This design was run with modified .lib files in place of the original ASAP7 PDK's. Gate delays, capacitances and power were changed (see the excerpt below), so these are not the results of the original ASAP7. The PDK's .lef, .gds and wire RC files are unchanged.

<file path="src/rtl/alu_sequencer.sv">
`timescale 1ns/1ps
`default_nettype none
// ============================================================================
// Module      : alu_sequencer
// Description : Multi-cycle initiator for a combinational ALU. Holds an
//               8 x WIDTH register file, stages operands onto the ALU port,
//               captures the result and zero flag, and writes the result
//               back. Commands arrive one at a time over valid/ready and
//               completion is signalled by a one-cycle done pulse.
//               Optional feature macro: SHIFTER_EN (B-operand shifter).
// Revision    : 1.0 - initial release
// ============================================================================
module alu_sequencer #(
  parameter int NREGS = 8,
  parameter int WIDTH = 16
) (
  input  logic             clk,
  input  logic             rst_n,
  input  logic             cmd_valid,
  output logic             cmd_ready,
  input  logic             cmd_kind,
  input  logic [1:0]       cmd_op,
  input  logic [2:0]       cmd_rd,
  input  logic [2:0]       cmd_rn,
  input  logic [2:0]       cmd_rm,
  input  logic [WIDTH-1:0] cmd_imm,
  input  logic [1:0]       cmd_shift,
  output logic [WIDTH-1:0] alu_a,
  output logic [WIDTH-1:0] alu_b,
  output logic [1:0]       alu_op,
  input  logic [WIDTH-1:0] alu_out,
  input  logic             alu_z,
  output logic             done,
  output logic             status_z,
  input  logic [2:0]       rd_sel,
  output logic [WIDTH-1:0] rd_data
);

  typedef enum logic [2:0] {
    IDLE = 3'd0,
    RD_A = 3'd1,
    RD_B = 3'd2,
    EXEC = 3'd3,
    WB   = 3'd4
  } state_t;

  state_t           state;
  logic [2:0]       lat_rd;
  logic [2:0]       lat_rm;
  logic [WIDTH-1:0] result;
  logic [WIDTH-1:0] regs [NREGS];
  logic [WIDTH-1:0] b_operand;

  // A command is only taken while idle; busy states ignore cmd_* entirely.
  assign cmd_ready = (state == IDLE);

  // Debug read port is a plain combinational lookup of the register file.
  assign rd_data = regs[rd_sel];

`ifdef SHIFTER_EN
  logic [1:0] lat_shift;

  // Shift by one position as selected by the latched command shift code.
  function automatic logic [WIDTH-1:0] shift_b(input logic [WIDTH-1:0] v,
                                               input logic [1:0]       s);
    case (s)
      2'b01:   shift_b = {v[WIDTH-2:0], 1'b0};
      2'b10:   shift_b = {1'b0, v[WIDTH-1:1]};
      2'b11:   shift_b = {v[WIDTH-1], v[WIDTH-1:1]};
      default: shift_b = v;
    endcase
  endfunction

  assign b_operand = shift_b(regs[lat_rm], lat_shift);

  // Shift code is captured with the rest of the command at acceptance.
  always_ff @(posedge clk or negedge rst_n) begin
    if (!rst_n) begin
      lat_shift <= 2'b00;
    end else if (state == IDLE && cmd_valid) begin
      lat_shift <= cmd_shift;
    end
  end
`else
  // Without the shifter the shift field has no effect on the datapath.
  logic unused_shift;
  assign unused_shift = ^cmd_shift;
  assign b_operand    = regs[lat_rm];
`endif

  // Sequencer: operand staging, result capture, writeback and done pulse.
  always_ff @(posedge clk or negedge rst_n) begin
    if (!rst_n) begin
      state    <= IDLE;
      lat_rd   <= 3'd0;
      lat_rm   <= 3'd0;
      result   <= '0;
      alu_a    <= '0;
      alu_b    <= '0;
      alu_op   <= 2'b00;
      done     <= 1'b0;
      status_z <= 1'b0;
      for (int i = 0; i < NREGS; i++) begin
        regs[i] <= '0;
      end
    end else begin
      done <= 1'b0;
      case (state)
        IDLE: begin
          if (cmd_valid) begin
            lat_rd <= cmd_rd;
            lat_rm <= cmd_rm;
            if (cmd_kind) begin
              // Load immediate skips the ALU and leaves its port untouched.
              result <= cmd_imm;
              state  <= WB;
            end else begin
              alu_a  <= regs[cmd_rn];
              alu_op <= cmd_op;
              state  <= RD_A;
            end
          end
        end
        RD_A: begin
          alu_b <= b_operand;
          state <= RD_B;
        end
        RD_B: begin
          result   <= alu_out;
          status_z <= alu_z;
          state    <= EXEC;
        end
        EXEC: begin
          regs[lat_rd] <= result;
          state        <= WB;
        end
        WB: begin
          // Rewriting the same value is harmless for ALU commands and is
          // the only writeback for load-immediate.
          regs[lat_rd] <= result;
          done         <= 1'b1;
          state        <= IDLE;
        end
        default: begin
          state <= IDLE;
        end
      endcase
    end
  end

endmodule
`default_nettype wire

</file>
<file path="config.mk">
export PLATFORM = asap7
export DESIGN_NAME = alu_sequencer
export DESIGN_NICKNAME = d
export VERILOG_FILES = /design/src/rtl/alu_sequencer.sv
export SDC_FILE = /design/constraint.sdc
export NUM_CORES = 1
export LEC_CHECK = 0
export ABC_CLOCK_PERIOD_IN_PS = 440
export BC_NLDM_LIB_FILES = /design/modified/asap7sc7p5t_AO_RVT_FF_nldm_211120.lib /design/modified/asap7sc7p5t_INVBUF_RVT_FF_nldm_220122.lib /design/modified/asap7sc7p5t_OA_RVT_FF_nldm_211120.lib /design/modified/asap7sc7p5t_SIMPLE_RVT_FF_nldm_211120.lib /design/modified/asap7sc7p5t_SEQ_RVT_FF_nldm_220123.lib
export BUFFER_PORTS_ARGS = -buffer_cell BUFx4_ASAP7_75t_R
export CAP_MARGIN = 25
export CORE_MARGIN = 1.2
export CORE_UTILIZATION = 57
export CORNER = BC
export DETAILED_ROUTE_END_ITERATION = 16
export HOLD_SLACK_MARGIN = 5.0
export PLACE_DENSITY = 0.78
export SYNTH_ARGS = -nofsm -noshare
export SYNTH_HDL_FRONTEND = slang
export SYNTH_SLANG_ARGS = --single-unit
export TNS_END_PERCENT = 100
</file>
<file path="constraint.sdc">
# times in ps, capacitances in fF
create_clock -name clk -period 440 [get_ports clk]
set_input_delay 66 -clock clk [delete_from_list [all_inputs] [get_ports clk]]
set_output_delay 66 -clock clk [all_outputs]
set_load 1 [all_outputs]
</file>
<file path="asap7_excerpts/config.mk">
# Excerpt of asap7/config.mk
# The design's config.mk overrides what is set with ?=.
export DONT_USE_CELLS          = *x1p*_ASAP7* *xp*_ASAP7*
export DONT_USE_CELLS          += SDF* ICG*
export PLACE_DENSITY ?= 0.60
export MIN_ROUTING_LAYER       ?= M2
export MIN_CLK_ROUTING_LAYER   ?= M4
export MAX_ROUTING_LAYER       ?= M7
</file>
<file path="asap7_excerpts/tech.lef">
# Excerpt of asap7/lef/asap7_tech_1x_201209.lef
LAYER M2
  TYPE ROUTING ;
  DIRECTION HORIZONTAL ;
  WIDTH 0.018 ;
  PITCH 0.045 0.036 ;
END M2
LAYER M3
  TYPE ROUTING ;
  DIRECTION VERTICAL ;
  PITCH 0.036 ;
  WIDTH 0.018 ;
END M3
LAYER M4
  TYPE ROUTING ;
  DIRECTION HORIZONTAL ;
  PITCH 0.048 ;
  WIDTH 0.024 ;
END M4
LAYER M5
  TYPE ROUTING ;
  DIRECTION VERTICAL ;
  PITCH 0.048 ;
  WIDTH 0.024 ;
END M5
LAYER M6
  TYPE ROUTING ;
  DIRECTION HORIZONTAL ;
  PITCH 0.064 ;
  WIDTH 0.032 ;
END M6
LAYER M7
  TYPE ROUTING ;
  DIRECTION VERTICAL ;
  PITCH 0.064 ;
  WIDTH 0.032 ;
  TYPE ROUTING ;
  DIRECTION VERTICAL ;
END M7
# Excerpt of asap7/lef/asap7sc7p5t_28_R_1x_220121a.lef
SITE asap7sc7p5t
  CLASS CORE ;
  SIZE 0.054 BY 0.270 ;
END asap7sc7p5t
</file>
<file path="asap7_excerpts/setRC.tcl">
# Excerpt of asap7/setRC.tcl
# kohm/um and fF/um, for estimates until the routed wires are extracted.
set_layer_rc -layer M2 -resistance 4.62311E-02 -capacitance 1.84542E-01
set_layer_rc -layer M3 -resistance 3.63251E-02 -capacitance 1.53955E-01
set_layer_rc -layer M4 -resistance 2.03083E-02 -capacitance 1.89434E-01
set_layer_rc -layer M5 -resistance 1.93005E-02 -capacitance 1.71593E-01
set_layer_rc -layer M6 -resistance 1.18619E-02 -capacitance 1.76146E-01
set_layer_rc -layer M7 -resistance 1.25311E-02 -capacitance 1.47030E-01
set_wire_rc -signal -resistance 3.23151E-02 -capacitance 1.73323E-01
set_wire_rc -clock -resistance 5.13971E-02 -capacitance 1.44549E-01
</file>
<file path="asap7_excerpts/modified/cells.lib">
/* modified .lib: these are not the original PDK's values */
/* An excerpt, not the whole library; the values are the modified ones that the flow read. Cells:
   for some kinds of gate, the type with the most total area after synthesis of the first run. It
   also covers part of the worst setup path after synthesis of the first run. Some of that path's
   arcs have their delay table, with only the index points near the path's slews and loads. Of an
   arc's conditions, only those that set its delay on the path are kept. Further tables are
   examples, with their first few index points only. All files have the units and conditions of the
   first. Everything else is left out. */
/* /design/modified/asap7sc7p5t_AO_RVT_FF_nldm_211120.lib (modified) */
library (asap7sc7p5t_AO_RVT_FF_nldm_211120) {
  delay_model : table_lookup;
  capacitive_load_unit (1,ff);
  leakage_power_unit : "1pW";
  time_unit : "1ps";
  voltage_unit : "1V";
  input_threshold_pct_fall : 50;
  input_threshold_pct_rise : 50;
  nom_voltage : 0.77;
  output_threshold_pct_fall : 50;
  output_threshold_pct_rise : 50;
  slew_lower_threshold_pct_fall : 10;
  slew_lower_threshold_pct_rise : 10;
  slew_upper_threshold_pct_fall : 90;
  slew_upper_threshold_pct_rise : 90;
  lu_table_template (delay_template_7x7_x1) {
    variable_1 : input_net_transition;
    variable_2 : total_output_net_capacitance;
  }
  cell (AO21x1_ASAP7_75t_R) {
    area : 0.08748;
    leakage_power () {
      value : 85.2957;
    }
    pin (Y) {
      direction : output;
      function : "(A1 * A2) + (B)";
      timing () {
        related_pin : "B";
        timing_sense : positive_unate;
        timing_type : combinational;
        when : "(!A1 * A2)";
        cell_fall (delay_template_7x7_x1) {
          index_1 ("5, 10");
          index_2 ("0.72, 1.44");
          values ( \
            "20.231, 23.178", \
            "21.7359, 24.6853" \
          );
        }
      }
    }
    pin (A1) {
      direction : input;
      capacitance : 0.663409;
    }
    pin (A2) {
      direction : input;
      capacitance : 0.678565;
    }
    pin (B) {
      direction : input;
      capacitance : 0.678875;
    }
  }
}
/* /design/modified/asap7sc7p5t_INVBUF_RVT_FF_nldm_220122.lib (modified) */
library (asap7sc7p5t_INVBUF_RVT_FF_nldm_211120) {
  lu_table_template (delay_template_7x7_x1) {
    variable_1 : input_net_transition;
    variable_2 : total_output_net_capacitance;
  }
  cell (BUFx2_ASAP7_75t_R) {
    area : 0.0729;
    leakage_power () {
      value : 88.7182;
    }
    pin (Y) {
      direction : output;
      function : "A";
      timing () {
        related_pin : "A";
        timing_sense : positive_unate;
        timing_type : combinational;
        cell_rise (delay_template_7x7_x1) {
          index_1 ("5, 10, 20, 40");
          index_2 ("2.88, 5.76, 11.52, 23.04, 46.08");
          values ( \
            "17.4177, 22.1339, 31.0579, 48.6011, 83.5524", \
            "19.1842, 23.9033, 32.8257, 50.364, 85.311", \
            "22.3102, 27.0174, 35.9385, 53.4893, 88.4319", \
            "26.6616, 31.3843, 40.3905, 57.949, 92.8861" \
          );
        }
      }
    }
    pin (A) {
      direction : input;
      capacitance : 0.565501;
    }
  }
  cell (INVx1_ASAP7_75t_R) {
    area : 0.04374;
    leakage_power () {
      value : 32.9424;
    }
    pin (Y) {
      direction : output;
      function : "!A";
      timing () {
        related_pin : "A";
        timing_sense : negative_unate;
        timing_type : combinational;
        cell_rise (delay_template_7x7_x1) {
          index_1 ("5, 10, 20");
          index_2 ("0.72, 1.44");
          values ( \
            "5.45694, 7.53187", \
            "7.00985, 9.29875", \
            "9.20752, 12.2479" \
          );
        }
      }
    }
    pin (A) {
      direction : input;
      capacitance : 0.704227;
    }
  }
}
/* /design/modified/asap7sc7p5t_OA_RVT_FF_nldm_211120.lib (modified) */
library (asap7sc7p5t_OA_RVT_FF_nldm_211120) {
  lu_table_template (delay_template_7x7_x1) {
    variable_1 : input_net_transition;
    variable_2 : total_output_net_capacitance;
  }
  power_lut_template (power_template_7x7_x1) {
    variable_1 : input_transition_time;
    variable_2 : total_output_net_capacitance;
  }
  cell (OA211x2_ASAP7_75t_R) {
    area : 0.11664;
    leakage_power () {
      value : 68.1194;
    }
    pin (Y) {
      direction : output;
      function : "(A1 * B * C) + (A2 * B * C)";
      timing () {
        related_pin : "B";
        timing_sense : positive_unate;
        timing_type : combinational;
        when : "(A1 * A2 * C)";
        cell_fall (delay_template_7x7_x1) {
          index_1 ("5, 10, 20");
          index_2 ("1.44, 2.88");
          values ( \
            "20.9681, 23.3288", \
            "22.2667, 24.6247", \
            "24.8314, 27.1928" \
          );
        }
      }
      internal_power () {
        related_pin : "C";
        when : "(!A1 * A2 * B)";
        rise_power (power_template_7x7_x1) {
          index_1 ("5, 10, 20");
          index_2 ("1.44, 2.88, 5.76");
          values ( \
            "0.183822, 0.188627, 0.196024", \
            "0.182117, 0.18676, 0.19422", \
            "0.180001, 0.183924, 0.186211" \
          );
        }
      }
    }
    pin (A1) {
      direction : input;
      capacitance : 0.589871;
    }
    pin (A2) {
      direction : input;
      capacitance : 0.621757;
    }
    pin (B) {
      direction : input;
      capacitance : 0.476349;
    }
    pin (C) {
      direction : input;
      capacitance : 0.487514;
    }
  }
  cell (OA21x2_ASAP7_75t_R) {
    area : 0.10206;
    pin (Y) {
      direction : output;
      function : "(A1 * B) + (A2 * B)";
      timing () {
        related_pin : "A2";
        timing_sense : positive_unate;
        timing_type : combinational;
        cell_fall (delay_template_7x7_x1) {
          index_1 ("10, 20");
          index_2 ("1.44, 2.88");
          values ( \
            "14.9961, 16.992", \
            "17.456, 19.4616" \
          );
        }
      }
    }
    pin (A1) {
      direction : input;
      capacitance : 0.674009;
    }
    pin (A2) {
      direction : input;
      capacitance : 0.706854;
    }
    pin (B) {
      direction : input;
      capacitance : 0.69359;
    }
  }
}
/* /design/modified/asap7sc7p5t_SIMPLE_RVT_FF_nldm_211120.lib (modified) */
library (asap7sc7p5t_SIMPLE_RVT_FF_nldm_250407) {
  lu_table_template (delay_template_7x7) {
    variable_1 : input_net_transition;
    variable_2 : total_output_net_capacitance;
  }
  power_lut_template (power_template_7x7) {
    variable_1 : input_transition_time;
    variable_2 : total_output_net_capacitance;
  }
  cell (AND2x2_ASAP7_75t_R) {
    area : 0.08748;
    cell_leakage_power : 85.9061;
    leakage_power () {
      value : 85.9061;
    }
    pin (Y) {
      direction : output;
      function : "(A * B)";
      timing () {
        related_pin : "A";
        timing_sense : positive_unate;
        timing_type : combinational;
        cell_rise (delay_template_7x7) {
          index_1 ("5, 10");
          index_2 ("1.44, 2.88");
          values ( \
            "21.1101, 24.7248", \
            "22.5192, 26.1304" \
          );
        }
      }
    }
    pin (A) {
      direction : input;
      capacitance : 0.718219;
    }
    pin (B) {
      direction : input;
      capacitance : 0.732804;
    }
  }
  cell (NAND2x1_ASAP7_75t_R) {
    area : 0.08748;
    cell_leakage_power : 49.6555;
    leakage_power () {
      value : 49.6555;
    }
    pin (Y) {
      direction : output;
      function : "(!A) + (!B)";
      timing () {
        related_pin : "B";
        timing_sense : negative_unate;
        timing_type : combinational;
        cell_fall (delay_template_7x7) {
          index_1 ("20, 40, 80");
          index_2 ("0.72, 1.44");
          values ( \
            "10.6123, 14.0417", \
            "12.7095, 17.3118", \
            "14.7943, 20.74" \
          );
        }
      }
      internal_power () {
        related_pin : "B";
        rise_power (power_template_7x7) {
          index_1 ("5, 10, 20");
          index_2 ("0.72, 1.44, 2.88");
          values ( \
            "0.178704, 0.195382, 0.210641", \
            "0.162989, 0.177458, 0.194288", \
            "0.157433, 0.166089, 0.177702" \
          );
        }
      }
    }
    pin (A) {
      direction : input;
      capacitance : 1.20846;
    }
    pin (B) {
      direction : input;
      capacitance : 1.21022;
    }
  }
  cell (NOR2x1_ASAP7_75t_R) {
    area : 0.08748;
    cell_leakage_power : 33.4872;
    leakage_power () {
      value : 33.4872;
    }
    pin (Y) {
      direction : output;
      function : "(!A * !B)";
      timing () {
        related_pin : "A";
        timing_sense : negative_unate;
        timing_type : combinational;
        cell_rise (delay_template_7x7) {
          index_1 ("5, 10, 20");
          index_2 ("0.72, 1.44");
          values ( \
            "6.72714, 8.60009", \
            "7.93548, 9.86821", \
            "9.49221, 11.7966" \
          );
        }
      }
    }
    pin (A) {
      direction : input;
      capacitance : 1.14391;
    }
    pin (B) {
      direction : input;
      capacitance : 1.1594;
    }
  }
  cell (OR4x1_ASAP7_75t_R) {
    area : 0.10206;
    cell_leakage_power : 79.2165;
    leakage_power () {
      value : 79.2165;
    }
    pin (Y) {
      direction : output;
      function : "(A) + (B) + (C) + (D)";
      timing () {
        related_pin : "A";
        timing_sense : positive_unate;
        timing_type : combinational;
        cell_rise (delay_template_7x7) {
          index_1 ("5, 10, 20");
          index_2 ("0.72, 1.44");
          values ( \
            "8.25666, 9.96144", \
            "9.4364, 11.1432", \
            "11.0626, 12.8035" \
          );
        }
      }
    }
    pin (A) {
      direction : input;
      capacitance : 0.893425;
    }
    pin (B) {
      direction : input;
      capacitance : 0.834557;
    }
    pin (C) {
      direction : input;
      capacitance : 0.832774;
    }
    pin (D) {
      direction : input;
      capacitance : 0.857402;
    }
  }
  cell (TIEHIx1_ASAP7_75t_R) {
    area : 0.04374;
    cell_leakage_power : 0.536205;
    leakage_power () {
      value : 0.536205;
    }
    pin (H) {
      direction : output;
      function : "1";
    }
  }
}
/* /design/modified/asap7sc7p5t_SEQ_RVT_FF_nldm_220123.lib (modified) */
library (asap7sc7p5t_SEQ_RVT_FF_nldm_220123) {
  lu_table_template (delay_template_7x7) {
    variable_1 : input_net_transition;
    variable_2 : total_output_net_capacitance;
  }
  power_lut_template (passive_power_template_7x1) {
    variable_1 : input_transition_time;
  }
  cell (DFFASRHQNx1_ASAP7_75t_R) {
    area : 0.37908;
    leakage_power () {
      value : 116.309;
    }
    pin (QN) {
      direction : output;
      function : "IQN";
      timing () {
        related_pin : "CLK";
        timing_sense : non_unate;
        timing_type : rising_edge;
        cell_rise (delay_template_7x7) {
          index_1 ("5, 10, 20");
          index_2 ("0.72, 1.44");
          values ( \
            "41.3772, 45.3329", \
            "43.0741, 47.0411", \
            "46.1068, 50.0743" \
          );
        }
      }
    }
    pin (CLK) {
      direction : input;
      capacitance : 0.513215;
      internal_power () {
        when : "(!D * !RESETN * !SETN * !QN)";
        rise_power (passive_power_template_7x1) {
          index_1 ("5, 10");
          values ( \
            "0.250875, 0.247245" \
          );
        }
      }
    }
    pin (D) {
      direction : input;
      capacitance : 0.635898;
    }
    pin (RESETN) {
      direction : input;
      capacitance : 0.818967;
    }
    pin (SETN) {
      direction : input;
      capacitance : 1.18775;
    }
    ff (IQN,IQNN) {
      clear : "!SETN";
      clocked_on : "CLK";
      next_state : "!D";
      preset : "!RESETN";
    }
  }
}
</file>
The following results are with the modified .lib, not the original.
# Word-level counts from Yosys, hierarchy flattened
# Index checks and enable logic that the tools add are counted.
# Widths: inputs -> output; s select.
# totals
reg_bits	189
latch_bits	0
ramBits	0
mem_bits_ro	0
input_bits	53
output_inout_bits	53
memories	0
# op_classes
n_addsub	0
multipliers	0
n_div	0
magnitude_cmp	5
n_eq_ne	6
shift	0
muxes	19
bitwise_logic	5
n_reduce_logical	7
# op_table
operator	n
$bmux 16 s3	3
$mux 16	9
$bwmux 128	1
$demux 16 s3	1
$pmux 16 s2	1
$ge 4x4->1 const B	4
$not 3->4	4
$pmux 3 s4	1
$eq 3x2->1 const B	2
$mux 3	2
$reduce_and 3->1	2
$lt 4x1->1 const B	1
$eq 3x1->1 const B	1
$eq 3x3->1 const B	1
$logic_not 3->1	1
$ne 2x1->1 const B	1
$ne 2x2->1 const B	1
$reduce_and 2->1	1
$reduce_bool 2->1	1
$reduce_or 2->1	1
$logic_and 1x1->1	1
$mux 1	1
$not 1->1	1

# Longest topological paths before layout
# Gate-level depths: netlist of the first run.
# depth
word_depth	6
depth_mapped	9

# Worst setup path before layout of the first run
# OpenSTA, ideal clock, no wires.
# synth_path
kind	input to output
startpoint	in rd_sel[1]
endpoint	out rd_data[0]
arrival_ps	191.8
setup_slack_ps	182.2
path_stages	6
cell_sequence	BUFx2 > BUFx2 > NAND2x1 > OA211x2 > AO21x1 > OA21x2
# synth_between
elab_chain_len	4
# synth_lines
item	line	rtl
start, declared	35	input logic [2:0] rd_sel,
$not 3->4 (not written as such)	58	assign rd_data = regs[rd_sel];
$bmux 16 s3	58	
$mux 16 (not written as such) (2 in a row)	58	
end, declared	36	output logic [WIDTH-1:0] rd_data
# No other way between the ends. The select of a mux whose other input is x is not followed.

# Worst setup path in the final report of the first run
# layout_path
startpoint	in rd_sel[0]
endpoint	out rd_data[10]
# The elaborated chain is that of the path after synthesis.

# The excerpt's cells in the synthesized netlist of the first run
# synth_cells_by_type
cell	n	area_um2
DFFASRHQNx1	189	71.646
NAND2x1	240	20.995
OA211x2	142	16.563
OA21x2	152	15.513
AO21x1	111	9.710
BUFx2	89	6.488
NOR2x1	71	6.211
INVx1	132	5.774
AND2x2	58	5.074
OR4x1	27	2.756
TIEHIx1	1	0.044
types not in the excerpt (20)	139	16.009
total	1351	176.782

# Slew, load and delay along the worst setup path after synthesis of the first run
# OpenSTA, ideal clock, no wires.
# synth_launch
kind	input to output
input_arrival_ps	66.0
# synth_arcs
cell	arc	edges	input_transition_ps	load_cap_fF	arc_delay_ps	out_arrival_ps
BUFx2	A->Y	rise->rise	0.0	5.23	19.5	85.5
BUFx2	A->Y	rise->rise	21.2	12.08	37.1	122.6
NAND2x1	B->Y	rise->fall	44.4	0.47	11.3	133.8
OA211x2	B->Y	fall->fall	16.2	0.68	22.6	156.5
AO21x1	B->Y	fall->fall	7.7	0.71	21.0	177.4
OA21x2	A2->Y	fall->fall	10.1	1.00	14.4	191.8
# synth_capture
arrival_ps	191.8
t_required_ps	374.0
setup_slack_ps	182.2

The following results are with the modified .lib, not the original.
==> reports/qor.txt, run 1 <==
area of the multi-input gates = 88.88 sq um
first-pass GRT wire length = 6.214 mm
routed wire length = 4.124 mm
maximum clock rate = 2880 MHz
Most common cell on crit path = BUFx4
hold_sp = cmd_rd[0]
# fillers = 1681
number of H-tree levels = 4
Setup Fix Bufs, Post-CTS = 0
post-synth top area cell = DFFASRHQNx1
#FFs+latches synth = 189
placer congestion estimate = 0.5704
Vias/cell = 7.780
Nets = 1604
fraction of layout cells with a size suffix above 1 = 33.10%
Static Leak = 78.98 nW
Worst R2R Setup Slack = 138 ps
Final Power = 3.467 mW
max incr delay on CP = 63 ps
IO Port Bufs = 103
clk buf depth = 2
crit path cell chain = BUFx4 > INVx1 > OA211x2 > AO21x1 > OA21x2 > BUFx4
max-slew violation count = 0
violation count after the first detailed-route iteration = 398
Worst EP required = 374 ps
CP Max Fanout = 38
CP Capture Type = primary output
Die Y = 20.01 microns
CTS Hold Bufs = 0
Resize count post-CTS = 0
HPWL Detailed = 2.818 mm
Power Density = 17720 nW/um^2
clock-pin slew on the worst setup and hold paths = 20 ps
Seq. cell area = 71.65 sq um
clock sink count = 189
Startpoint Class = input port
Inst Count DP = 1659
area grow syn2layout = 10.66%
HP Class = in -> reg
Reg-to-Reg Start = state[2]$_DFFE_PN0P_
ANT nets after route = 0
Fin Setup TNS = 0 ps
drt wl/cell = 2.440 microns
Avg Cell Area, Syn = 0.1309 sq um
num ports = 106
worst-skew pair later-pin latency = 76 ps
CTS Buf Count = 17
sequential element share of the synthesized area = 40.53%
Ant. Diodes = 0
post-synthesis cell area = 176.8 sq um
yosys warns = 1
worst hold path depth = 2
worst reg2reg path depth = 5
die area = 400.4 sq um
CTS tree = built
total grt overflow = 0
fin crit share = 78.90%
Finished Cell Area = 195.6 sq um
worst hold slack = 12.52 ps
RSZ-0062 raised after global routing = no
outcome = finished clean
Final Instance Count excl. Fillers = 1690
M2 WL = 1.345 mm
largest net degree at the start of global routing = 100
share of the synthesized area in the top cell type = 40.53%
Post-route DRC = 0
drt pass-1 iters = 6
Synth Instances = 1351
Rows = 64
Slew @ Worst Pin = 299.2 ps
Die W = 20.01 microns
top cell family by delay on the critical path = buffers and inverters
M4 wire length = 559 microns
Worst Path Buf+Inv = 3
clock skew = 6.322 ps
initial core utilization = 58.29%
Rel. slew slack = 6.511%
M3 WL post-DR = 2.142 mm
Core ar. = 303.3 sq um
Total GRT Usage = 12.30%
hold path endpoint = lat_rd[0]$_DFFE_PN0P_
Final Setup Violations = 0
Max VDD drop = 0.005384 V
slowest CP cell = INVx1
Synth area leaders = DFFASRHQNx1, NAND2x1, OA211x2, OA21x2, AO21x1
critical path class = in -> out
via count = 13149
count of final hold-check violations = 0
capture point of the worst reg-to-reg path = alu_a[11]$_DFFE_PN0P_
critical path data arrival time = 281 ps
Placed Area = 190.3 sq um
number of global-route vias before repair = 11589
Yosys cell types = 31
post-layout min period = 347.2 ps
max-cap viol count = 0
root buf cell = BUFx4
==> through the flow <==
stage,util (%),worst slack (ps)
2_1_floorplan,-,182.2
3_3_place_gp,62.75,95.49
3_5_place_dp,62.75,95.27
4_1_cts,64.48,95.22
5_1_grt,64.50,90.54
6_report,64.50,92.82
==> final cells by class <==
type / count / share of cell area [%]
multi-input combinational: 905 / 45.43
clock buffer: 23 / 2.363
inverter: 134 / 3.019
sequential: 189 / 36.63
tie: 189 / 4.226
clock inverter: 7 / 0.3130
timing repair buffer: 115 / 6.112
tap: 128 / 1.908
==> synthesized netlist by cell type <==
master and n:
OR4x1 27, NOR2x1 71, BUFx3 16, AO21x1 111, BUFx2 89, OR3x1 17
AND4x1 1, DFFASRHQNx1 189, BUFx4f 6, NAND2x1 240, OA21x2 152, AO22x1 15
BUFx12f 1, TIEHIx1 1, AO21x2 2, AOI21x1 42, OR5x1 5, AND2x2 58
AND3x2 1, AND3x1 5, OA211x2 142, INVx2 1, INVx3 1, NAND2x2 1
OR3x2 2, AND3x4 2, OR2x2 1, AND2x4 9, INVx1 132, OAI21x1 1
BUFx6f 10
==> worst max-delay path by stage <==
stage               depth (start not counted)  slack, ps  startpoint          end
finish                                      6         93   rd_sel[0]  rd_data[10]
global route                                6         91   rd_sel[0]  rd_data[13]
CTS                                         6         95   rd_sel[0]  rd_data[13]
detailed placement                          6         95   rd_sel[0]  rd_data[13]
global placement                            6         95   rd_sel[0]  rd_data[13]
floorplan                                   6        182   rd_sel[1]   rd_data[0]
==> where the power goes <==
| group | total [mW] | internal, mW | switching [mW] | leakage, nW |
|---|---|---|---|---|
| sequential | 1.29 | 0.863 | 0.426 | 13.6 |
| clock | 0.510 | 0.263 | 0.248 | 4.93 |
| combinational | 1.67 | 0.760 | 0.908 | 60.4 |
| total | 3.47 | 1.89 | 1.58 | 79.0 |
==> per-layer routing <==
layer,vias up,part of all wire [%],global-route usage (%)
M4,73,14,3.088
M5,0,1.9,2.286
M1,4736,-,-
M2,7352,33,27.95
M7,-,0,0
M3,988,52,26.39
M6,0,0,0
==> cell usage in the layout, fill, tap and decap left out, types with 3 or more instances in the layout <==
cell / count
OR5x1: 5
INVx5: 4
NAND2x1: 240
AND2x2: 58
NOR2x1: 71
DFFASRHQNx1: 189
OR4x1: 27
BUFx4: 104
AOI21x1: 42
TIEHIx1: 189
AND3x1: 5
BUFx10: 16
OA211x2: 142
AO21x1: 111
BUFx3: 4
OR3x1: 17
AND2x4: 9
INVx3: 3
AO22x1: 15
OA21x2: 152
BUFx2: 3
BUFx6f: 7
INVx1: 132
==> kinds of logic (layout without fill, tap and decap cells) <==
group                  count (synthesis)  in the layout  synth area share [%]
other                                  1            189               0.02474
AO/OA/AOI/OAI                        465            465                 27.70
buffers and inverters                256            279                 9.171
flip-flops                           189            189                 40.53
AND/OR/NAND/NOR                      440            440                 22.57
==> flip-flops by register name, summed over array words and instances, names as in the netlist <==
register,count
lat_rd,3
lat_rm,3
done,1
result,16
alu_a,16
state,3
alu_b,16
status_z,1
regs,128
alu_op,2
Power figures use the tool's default switching activity.
==> run 2: changes to the inputs <==
- ABC_AREA: not set -> 1
- ABC_CLOCK_PERIOD_IN_PS: 440 -> 350
- clock period: 440 -> 350 ps (I/O delays scaled with it)
The following results are with the modified .lib, not the original.
==> reports/qor.txt, run 2 <==
post-layout min period = 286.1 ps
fraction of layout cells with a size suffix above 1 = 19.74% (-13 points)
synthesized-area fraction occupied by and/or/nand/nor cells = 12.75% (-9.8 points)
Main synth FF type = DFFASRHQNx1
top cell family by delay on the critical path = buffers and inverters
area of the multi-input gates = 109.4 sq um (+23%)
post-synthesis compound-gate area fraction = 40.78% (+13 points)
Seq. cell area = 71.65 sq um (unchanged)
worst-skew pair later-pin latency = 75 ps (about the same)
Top reg by flops = regs
via count = 15629 (+19%)
P_sw = 2.868 mW (+81%)
Final Instance Count excl. Fillers = 2002 (+18%)
Comb power frac = 61.2% (+13 points)
sequential element share of the synthesized area = 35.07% (-5.5 points)
worst hold slack = 7.861 ps (-4.662 ps)
post-synthesis adder-cell area fraction = 0% (unchanged)
Power Internal = 2.144 mW (+14%)
yosys warns = 1 (unchanged)
max reg flops = 128 (unchanged)
CTS tree = built
Worst EP required = 298 ps (-77 ps)
Rel. slew slack = 27.79% (+21 points)
power share of the clock group = 12.4% (-2.3 points)
post-synthesis xor/xnor area fraction = 0% (unchanged)
HPWL Detailed = 3.334 mm (+18%)
violation count after the first detailed-route iteration = 271 (-32%)
Slew @ Worst Pin = 231.1 ps (-68.10 ps)
worst hold path depth = 4 (+2)
Worst R2R Setup Slack = 72 ps (-66 ps)
clock skew = 4.731 ps (-1.591 ps)
Vias/cell = 7.807 (+0.34%)
final core utilization = 64.79% (+0.28 points)
outcome = finished clean
max incr delay on CP = 39 ps (-23 ps)
#FFs+latches synth = 189 (unchanged)
Post-route DRC = 0 (unchanged)
ANT nets after route = 0 (unchanged)
Max VDD drop = 0.007268 V (+35%)
maximum clock rate = 3496 MHz
Ant. Diodes = 0 (unchanged)
Die Y = 21.33 microns (+6.6%)
Yosys cell types = 26 (-16%)
initial core utilization = 58.18% (-0.11 points)
clock-pin slew on the worst setup and hold paths = 15 ps (-5 ps)
Sw Ratio = 57.22% (+12 points)
critical path data arrival time = 234 ps (-48 ps)
Placed Area = 219.0 sq um (+15%)
root buf cell = BUFx4
# fillers = 1902 (+13%)
M2 WL = 1.605 mm (+19%)
final worst setup slack = 63.95 ps (-28.87 ps)
share of the synthesized area in the top cell type = 35.07% (-5.5 points)
HP Class = in -> reg
count of final hold-check violations = 0 (unchanged)
clk buf depth = 2 (unchanged)
post-synthesis cell area = 204.3 sq um (+16%)
Static Leak = 77.60 nW (-1.7%)
Avg Cell Area, Syn = 0.1276 sq um (-2.5%)
Resize count post-CTS = 0 (unchanged)
Commonest cells post-synth = OAI21x1, INVx1, NOR2x1, DFFASRHQNx1, BUFx2
Fin Setup TNS = 0 ps (unchanged)
Synth area leaders = DFFASRHQNx1, OAI21x1, NOR2x1, INVx1, OA21x2
Stages on worst setup path = 7 (+1)
CP Capture Type = primary output
Nets = 1906 (+19%)
routed wire length = 5.154 mm (+25%)
sequential power share = 26.4% (-11 points)
Core ar. = 351.1 sq um (+16%)
IO Port Bufs = 103 (unchanged)
Place WS = 66.49 ps (-28.78 ps)
first-pass GRT wire length = 7.755 mm (+25%)
critical path class = in -> out
RSZ-0062 raised after global routing = no
post-synth top area cell = DFFASRHQNx1
fin crit share = 81.73%
max-cap viol count = 0 (unchanged)
Setup Fix Bufs, Post-CTS = 0 (unchanged)
number of H-tree levels = 4 (unchanged)
drt pass-1 iters = 4 (-2)
worst reg2reg path depth = 5 (unchanged)
drt wl/cell = 2.574 microns (+5.5%)
area grow syn2layout = 11.35%
Worst Path Buf+Inv = 3 (unchanged)
M4 wire length = 719 microns (+29%)
most frequent cells in the layout = OAI21x1, INVx1, NOR2x1
total grt overflow = 0 (unchanged)
num ports = 106 (unchanged)
CP Max Fanout = 28 (-26%)
commonest non-fill, non-tap cell in the layout = OAI21x1
Total GRT Usage = 13.72% (+1.4 points)
number of global-route vias before repair = 13832 (+19%)
Die W = 21.33 microns (+6.6%)
CTS Buf Count = 17 (unchanged)
Final Power = 5.012 mW (+45%)
Power Density = 22040 nW/um^2 (+24%)
Synth Instances = 1601 (+19%)
most frequent cell after synthesis = OAI21x1
crit path cell chain = BUFx4 > BUFx6f > AO21x1 > OAI21x1 > NOR2x1 > NOR2x1 > BUFx4
Inst Count DP = 1923 (+16%)
slowest CP cell = BUFx6f
max-slew violation count = 0 (unchanged)
combinational family with the most area after synthesis = compound AO/OA/AOI/OAI gates
M3 WL post-DR = 2.718 mm (+27%)
Finished Cell Area = 227.5 sq um (+16%)
largest net degree at the start of global routing = 82 (-18%)
Rows = 69 (+7.8%)
Final Setup Violations = 0 (unchanged)
Startpoint Class = input port
placer congestion estimate = 0.5748 (+0.77%)
asr flop ratio synth = 100.0% (unchanged)
clock sink count = 189 (unchanged)
die area = 455.0 sq um (+14%)
## run 2: changes by cell type after synthesis, moves of 26 or more
cell | before | now
OR4x1 | 27 | 1
OAI21x1 | 1 | 540
NAND2x1 | 240 | 72
AOI21x1 | 42 | 1
AO21x1 | 111 | 64
OA211x2 | 142 | 33
NOR2x1 | 71 | 196
INVx1 | 132 | 225
OA21x2 | 152 | 81
AND2x2 | 58 | 0
## run 2: cell type report
class	instances	share of cell area, %
well taps	138	1.769
multi-input cells	1027	48.09
flip-flops and latches	189	31.50
clock buffers	26	2.026
inverters	234	4.589
tie cells	189	3.634
clock inverters	4	0.1346
repair buffers	195	8.256
## run 2: timing repair
| item | CTS | global route |
|---|---|---|
| endpoints found under the setup margin | 0 | 0 |
| hold endpoints to repair | 43 | 4 |
| hold buffers | 45 | 4 |
## run 2: power groups by stage
| stage | registers [mW] | logic, mW | clock network, mW |
|---|---|---|---|
| after global placement | 1.33 | 2.98 | 0 |
| after floorplan | 1.13 | 2.76 | 0 |
| after CTS | 1.32 | 3.05 | 0.621 |
| final | 1.32 | 3.07 | 0.620 |
| after global routing | 1.34 | 3.19 | 0.645 |
| after detailed placement | 1.33 | 3.02 | 0 |
## run 2: kinds of logic (layout without fill, tap and decap cells)
group	Yosys count	in the layout
AO/OA/AOI/OAI	736	736
buffers and inverters	384	459
AND/OR/NAND/NOR	291	291
flip-flops	189	189
other	1	189
## run 2: tightest hold or removal path, stage by stage
cell and delay, ps:
BUFx2 12, BUFx4 20, INVx1 8, OAI21x1 5
## run 2: path summary, 6_finish.rpt
check,start,end
max,rd_sel[0],rd_data[8]
min,cmd_op[0],alu_op[0]$_DFFE_PN0P_
max reg2reg,lat_rd[2]$_DFFE_PN0P_,regs[17]$_DFFE_PN0P_
min reg2reg,lat_rd[0]$_DFFE_PN0P_,lat_rd[0]$_DFFE_PN0P_
max in group asynchronous,rst_n,regs[71]$_DFFE_PN0P_
min in group asynchronous,rst_n,result[1]$_DFFE_PN0P_
## run 2: per-layer routing
metal / track usage, % / share of wire, % / vias to the layer above
M4: 3.680 / 14 / 119
M7: 0 / 0 / -
M6: 0 / 0.14 / 0
M1: - / - / 5534
M5: 2.398 / 2.0 / 3
M2: 30.16 / 31 / 8633
M3: 30.19 / 53 / 1340
